$ cat src/rtl/demux2_pkg.sv
// Shared types and helpers for the demux2_stream 1-to-2 stream demultiplexer.
package demux2_pkg;

    typedef enum logic {
        CH_A = 1'b0,
        CH_B = 1'b1
    } ch_sel_t;

    typedef enum logic [1:0] {
        EMPTY = 2'd0,
        ONE   = 2'd1,
        FULL  = 2'd2
    } fifo_state_t;

    localparam int STATS_W = 16;

    function automatic logic [STATS_W-1:0] sat_inc(input logic [STATS_W-1:0] v);
        return (v == {STATS_W{1'b1}}) ? v : v + {{(STATS_W-1){1'b0}}, 1'b1};
    endfunction

endpackage

$ cat src/rtl/demux2_stream_fifo2.sv
// Two-entry FIFO; entry 0 is always the head and is driven straight from a register.
module fifo2
    import demux2_pkg::*;
#(
    parameter int WIDTH = 8
) (
    input  logic             clk,
    input  logic             rst_n,
    input  logic             push,
    input  logic [WIDTH-1:0] din,
    input  logic             pop,
    output logic             full,
    output logic             empty,
    output logic [WIDTH-1:0] head
);

    fifo_state_t      state_r;
    fifo_state_t      state_s;
    logic [WIDTH-1:0] mem0_r;
    logic [WIDTH-1:0] mem1_r;

    // Occupancy state register.
    always_ff @(posedge clk or negedge rst_n) begin
        if (!rst_n) begin
            state_r <= EMPTY;
        end else begin
            state_r <= state_s;
        end
    end

    // Occupancy next state; push/pop together keep the count.
    always_comb begin
        state_s = state_r;
        case (state_r)
            EMPTY: begin
                if (push) state_s = ONE;
                else      state_s = EMPTY;
            end
            ONE: begin
                if (push && !pop)      state_s = FULL;
                else if (pop && !push) state_s = EMPTY;
                else                   state_s = ONE;
            end
            FULL: begin
                if (pop && !push) state_s = ONE;
                else              state_s = FULL;
            end
            default: state_s = EMPTY;
        endcase
    end

    // Entry storage; a pop that empties the FIFO leaves the old head in place.
    always_ff @(posedge clk or negedge rst_n) begin
        if (!rst_n) begin
            mem0_r <= {WIDTH{1'b0}};
            mem1_r <= {WIDTH{1'b0}};
        end else begin
            case (state_r)
                EMPTY: begin
                    if (push) mem0_r <= din;
                end
                ONE: begin
                    if (push && pop) mem0_r <= din;
                    else if (push)   mem1_r <= din;
                end
                FULL: begin
                    if (pop) begin
                        mem0_r <= mem1_r;
                        if (push) mem1_r <= din;
                    end
                end
                default: begin
                    mem0_r <= {WIDTH{1'b0}};
                    mem1_r <= {WIDTH{1'b0}};
                end
            endcase
        end
    end

    assign full  = (state_r == FULL);
    assign empty = (state_r == EMPTY);
    assign head  = mem0_r;

endmodule

$ cat src/rtl/demux2_stream.sv
// Registered 1-to-2 stream demultiplexer with a 2-entry FIFO per channel.
// Optional per-channel transfer counters when DEMUX2_STATS_EN is defined.
module demux2_stream
    import demux2_pkg::*;
#(
    parameter int WIDTH = 8
) (
    input  logic               clk_i,
    input  logic               rst_ni,
    input  logic [WIDTH-1:0]   bus_i,
    input  logic               valid_i,
    input  logic               select_i,
    output logic               ready_o,
    output logic [WIDTH-1:0]   bus_a_o,
    output logic               valid_a_o,
    input  logic               ready_a_i,
    output logic [WIDTH-1:0]   bus_b_o,
    output logic               valid_b_o,
    input  logic               ready_b_i
`ifdef DEMUX2_STATS_EN
    ,
    input  logic               clr_cnt_i,
    output logic [STATS_W-1:0] cnt_a_o,
    output logic [STATS_W-1:0] cnt_b_o
`endif
);

    ch_sel_t sel_s;
    logic    full_a_s, full_b_s, empty_a_s, empty_b_s;
    logic    push_a_s, push_b_s, pop_a_s, pop_b_s;

    assign sel_s = ch_sel_t'(select_i);

    // Ready depends only on select and registered occupancy, never on consumer ready.
    assign ready_o  = (sel_s == CH_B) ? !full_b_s : !full_a_s;
    assign push_a_s = valid_i && ready_o && (sel_s == CH_A);
    assign push_b_s = valid_i && ready_o && (sel_s == CH_B);

    assign valid_a_o = !empty_a_s;
    assign valid_b_o = !empty_b_s;
    assign pop_a_s   = valid_a_o && ready_a_i;
    assign pop_b_s   = valid_b_o && ready_b_i;

    fifo2 #(.WIDTH(WIDTH)) u_fifo_a (
        .clk   (clk_i),
        .rst_n (rst_ni),
        .push  (push_a_s),
        .din   (bus_i),
        .pop   (pop_a_s),
        .full  (full_a_s),
        .empty (empty_a_s),
        .head  (bus_a_o)
    );

    fifo2 #(.WIDTH(WIDTH)) u_fifo_b (
        .clk   (clk_i),
        .rst_n (rst_ni),
        .push  (push_b_s),
        .din   (bus_i),
        .pop   (pop_b_s),
        .full  (full_b_s),
        .empty (empty_b_s),
        .head  (bus_b_o)
    );

`ifdef DEMUX2_STATS_EN
    logic [STATS_W-1:0] cnt_a_r, cnt_b_r;

    // Saturating output-transfer counters; clear beats a same-cycle increment.
    always_ff @(posedge clk_i or negedge rst_ni) begin
        if (!rst_ni) begin
            cnt_a_r <= {STATS_W{1'b0}};
            cnt_b_r <= {STATS_W{1'b0}};
        end else if (clr_cnt_i) begin
            cnt_a_r <= {STATS_W{1'b0}};
            cnt_b_r <= {STATS_W{1'b0}};
        end else begin
            if (pop_a_s) cnt_a_r <= sat_inc(cnt_a_r);
            if (pop_b_s) cnt_b_r <= sat_inc(cnt_b_r);
        end
    end

    assign cnt_a_o = cnt_a_r;
    assign cnt_b_o = cnt_b_r;
`endif

endmodule

$ cat config.mk
export PLATFORM = asap7
export DESIGN_NAME = demux2_stream
export DESIGN_NICKNAME = d
export VERILOG_FILES = /design/src/rtl/demux2_pkg.sv /design/src/rtl/demux2_stream_fifo2.sv /design/src/rtl/demux2_stream.sv
export SDC_FILE = /design/constraint.sdc
export NUM_CORES = 1
export LEC_CHECK = 0
export BUFFER_PORTS_ARGS = -buffer_cell BUFx2_ASAP7_75t_R
export CAP_MARGIN = 20
export CORE_MARGIN = 1.5
export CORE_UTILIZATION = 40
export CORNER = BC
export CTS_BUF_LIST = BUFx4_ASAP7_75t_R
export CTS_CLUSTER_DIAMETER = 25
export DETAILED_ROUTE_END_ITERATION = 10
export PLACE_DENSITY = 0.62
export SYNTH_ARGS = -nofsm -noshare
export SYNTH_HDL_FRONTEND = slang
export SYNTH_SLANG_ARGS = --single-unit
$ cat constraint.sdc
# times in ps, capacitances in fF
create_clock -name clk_i -period 140 [get_ports clk_i]
set_clock_uncertainty 5 [all_clocks]
set_input_delay 14 -clock clk_i [delete_from_list [all_inputs] [get_ports clk_i]]
set_output_delay 14 -clock clk_i [all_outputs]
set_load 1 [all_outputs]
==> metrics.txt <==
status=finished with violations; failing checks=negative hold slack, negative setup slack; Final #Nets=353; VDD IR max=6540 uV; Die Ht=11.6 um; Final ANT Viol Nets=0; crit end category=output pin; Power per Cell Area=31300 nW/um^2; core area=71.9 um^2; Area contributors post-synth=DFFASRHQNx1 46%, AO22x1 8.8%, OA211x2 6.7%; Fmax achieved=5.78 GHz; max-slew violations=0; Final Setup Violations=38; Slew @ Worst Pin=136 ps; post-DR wirelength/cell=1.80 um; HP Class=in -> async; first-pass GRT wire length=1130 um; RSZ-0062 raised after global routing=true; Syn Std Cell Area=29.8 um^2; synth warn=1; Synth top area share=45.9%; total die area=135 um^2; DP HPWL=468 um; drt via density=6.43; PnR worst setup slack=-33.1 ps; grt total ovfl=0; vias in the first global route=2340; cell with the most instances after synthesis=INVx1; latest clock arrival within the worst-skew pair=41 ps; Crit Path Max Fanout=4; Distinct cells, synth=23; H-tree depth=2; largest net degree at the start of global routing=37; site row count=31; post-route design area=42.6 um^2; worst hold slack=-6.29 ps; Critical Path RT=121 ps; die width=11.6 um; most frequently used flop master after synthesis=DFFASRHQNx1; Post-route DRC=0; Post-Place Setup Slack=-4.30 ps; Syn Inst Count=212; final period utilization=124%; critical path type=reg -> out; number of synthesized register bits=36; synth cell count leaders=38 x INVx1, 36 x DFFASRHQNx1, 20 x AO22x1; minimum clock period=173 ps; CP arrival=154 ps; GP Congestion=0.531; Leakage Power=23.6 nW; First-pass DRT Iterations=4; FFs w/ async S/R, synth=100%; number of max-cap violations=0; Startpoint Class=flip-flop; TritonCTS Sinks=36; layout cell share with drive strength beyond 1=44.2%; DR iter-0 viols=85; CTS tree=done; Max-slew headroom=57.4%; DR vias=2578; syn_area_per_cell=0.140 um^2; initial core utilization=41.4%; total global-route track usage=6.44%; CTS root buffer=BUFx4; placed cell area=36.6 um^2; Reg clk slew, reported paths=17 ps; Antenna diodes=0; sequential-to-total area share from yosys stat=45.9%; final wirelength=720 um; Max clock buf depth=2; cts bufs inserted=5; post-synth top area cell=DFFASRHQNx1; Ports=33; Area Growth Syn to Fin=43.3%; Buffers on Ports=32; Hold Vio Cnt, Final=7
## flip-flops by register name, summed over array words and instances, names as in the netlist
register / cells
u_fifo_b.head: 8
u_fifo_a.mem1_r: 8
u_fifo_a.head: 8
u_fifo_b.state_r: 2
u_fifo_b.mem1_r: 8
u_fifo_a.state_r: 2
## layer usage
metal  vias to the layer above  wire length [um]  track usage, %  share of wire, %
M7                           -                 0               0                 0
M6                           0                 0               0                 0
M5                           0                23            2.00               3.2
M4                          27                65            1.44               9.0
M3                         166               363            13.5                50
M2                        1423               268            14.2                37
M1                         962                 -               -                 -
## final timing paths
path / from / to / slack, ps / cells past startpoint
min reg2reg: u_fifo_b.mem1_r[0] / u_fifo_b.mem1_r[0] / 42 / 2
min in group clk_i: bus_i[0] / u_fifo_a.head[0] / 1 / 3
max reg2reg: u_fifo_b.state_r[0] / u_fifo_b.mem1_r[1] / -29 / 7
max: u_fifo_a.state_r[0] / ready_o / -33 / 5
min: rst_ni / u_fifo_b.mem1_r[2] / -6 / 2
max in group asynchronous: rst_ni / u_fifo_a.head[6] / 102 / 2
## kinds of logic after synthesis
kind of cell | count (synthesis) | synth area share, %
flops | 36 | 45.9
simple gates | 44 | 13.2
compound gates | 78 | 30.3
buf+inv | 52 | 9.95
other cells | 1 | 0.147
xor+xnor | 1 | 0.539
## through the flow
step / power (W) / TNS (ps) / cells / utilization, %
2_1_floorplan: 0.000851 / -95.9 / 247 / -
3_3_place_gp: 0.000983 / -26.5 / 350 / 50.9
3_5_place_dp: 0.000986 / -37.7 / 350 / 50.9
4_1_cts: 0.00129 / -539 / 393 / 57.4
5_1_grt: 0.00138 / -868 / 401 / 59.3
6_report: 0.00134 / -771 / 401 / 59.3
## power by group
part           switching [W]  leakage [nW]  total (W)  internal [W]
Sequential         0.0000496          4.27   0.000523      0.000473
Combinational       0.000250          18.9   0.000592      0.000342
Clock               0.000131         0.446   0.000221     0.0000905
Total               0.000430          23.6    0.00134      0.000905
## layout by cell type, fill, tap and decap left out, drive strengths merged
cell type | netlist | routed
OA21 | 6 | 6
AND3 | 5 | 5
AND2 | 2 | 3
DFFASRHQN | 36 | 36
AOI21 | 1 | 1
XNOR2 | 1 | 1
NOR2 | 9 | 9
BUF | 14 | 103
NAND2 | 14 | 14
OR2 | 2 | 2
AO22 | 20 | 20
AO21 | 19 | 19
INV | 38 | 40
OA211 | 17 | 17
AND4 | 1 | 1
AO221 | 8 | 8
OR3 | 11 | 11
AO32 | 6 | 6
TIEHI | 1 | 36
OA22 | 1 | 1
## worst max-delay path: stages (launching register included)
cell and delay (ps):
DFFASRHQNx1 44, BUFx3 18, INVx2 6, OR3x1 19, OA21x2 13, BUFx3 12
## layout make-up
cell class	instances	area, um^2
clock buffer	5	0.510
clock inverter	2	0.117
fill	409	29.2
inverter	38	1.71
multi-input combinational	124	13.9
sequential	36	13.6
tap	62	1.81
tie	36	1.57
timing repair buffer	98	9.40
## repair_timing
| item | 4_1_cts | 5_1_grt |
|---|---|---|
| endpoints found under the setup margin | 29 | 39 |
| pin swaps | 3 | 19 |
| resized for setup | 24 | 14 |
| hold buffers | 21 | 1 |
| gates cloned | 2 | 0 |
| setup buffers | 13 | 8 |
| hold endpoints to repair | 71 | 1 |
Note: power is estimated with default switching activity, not from simulation.
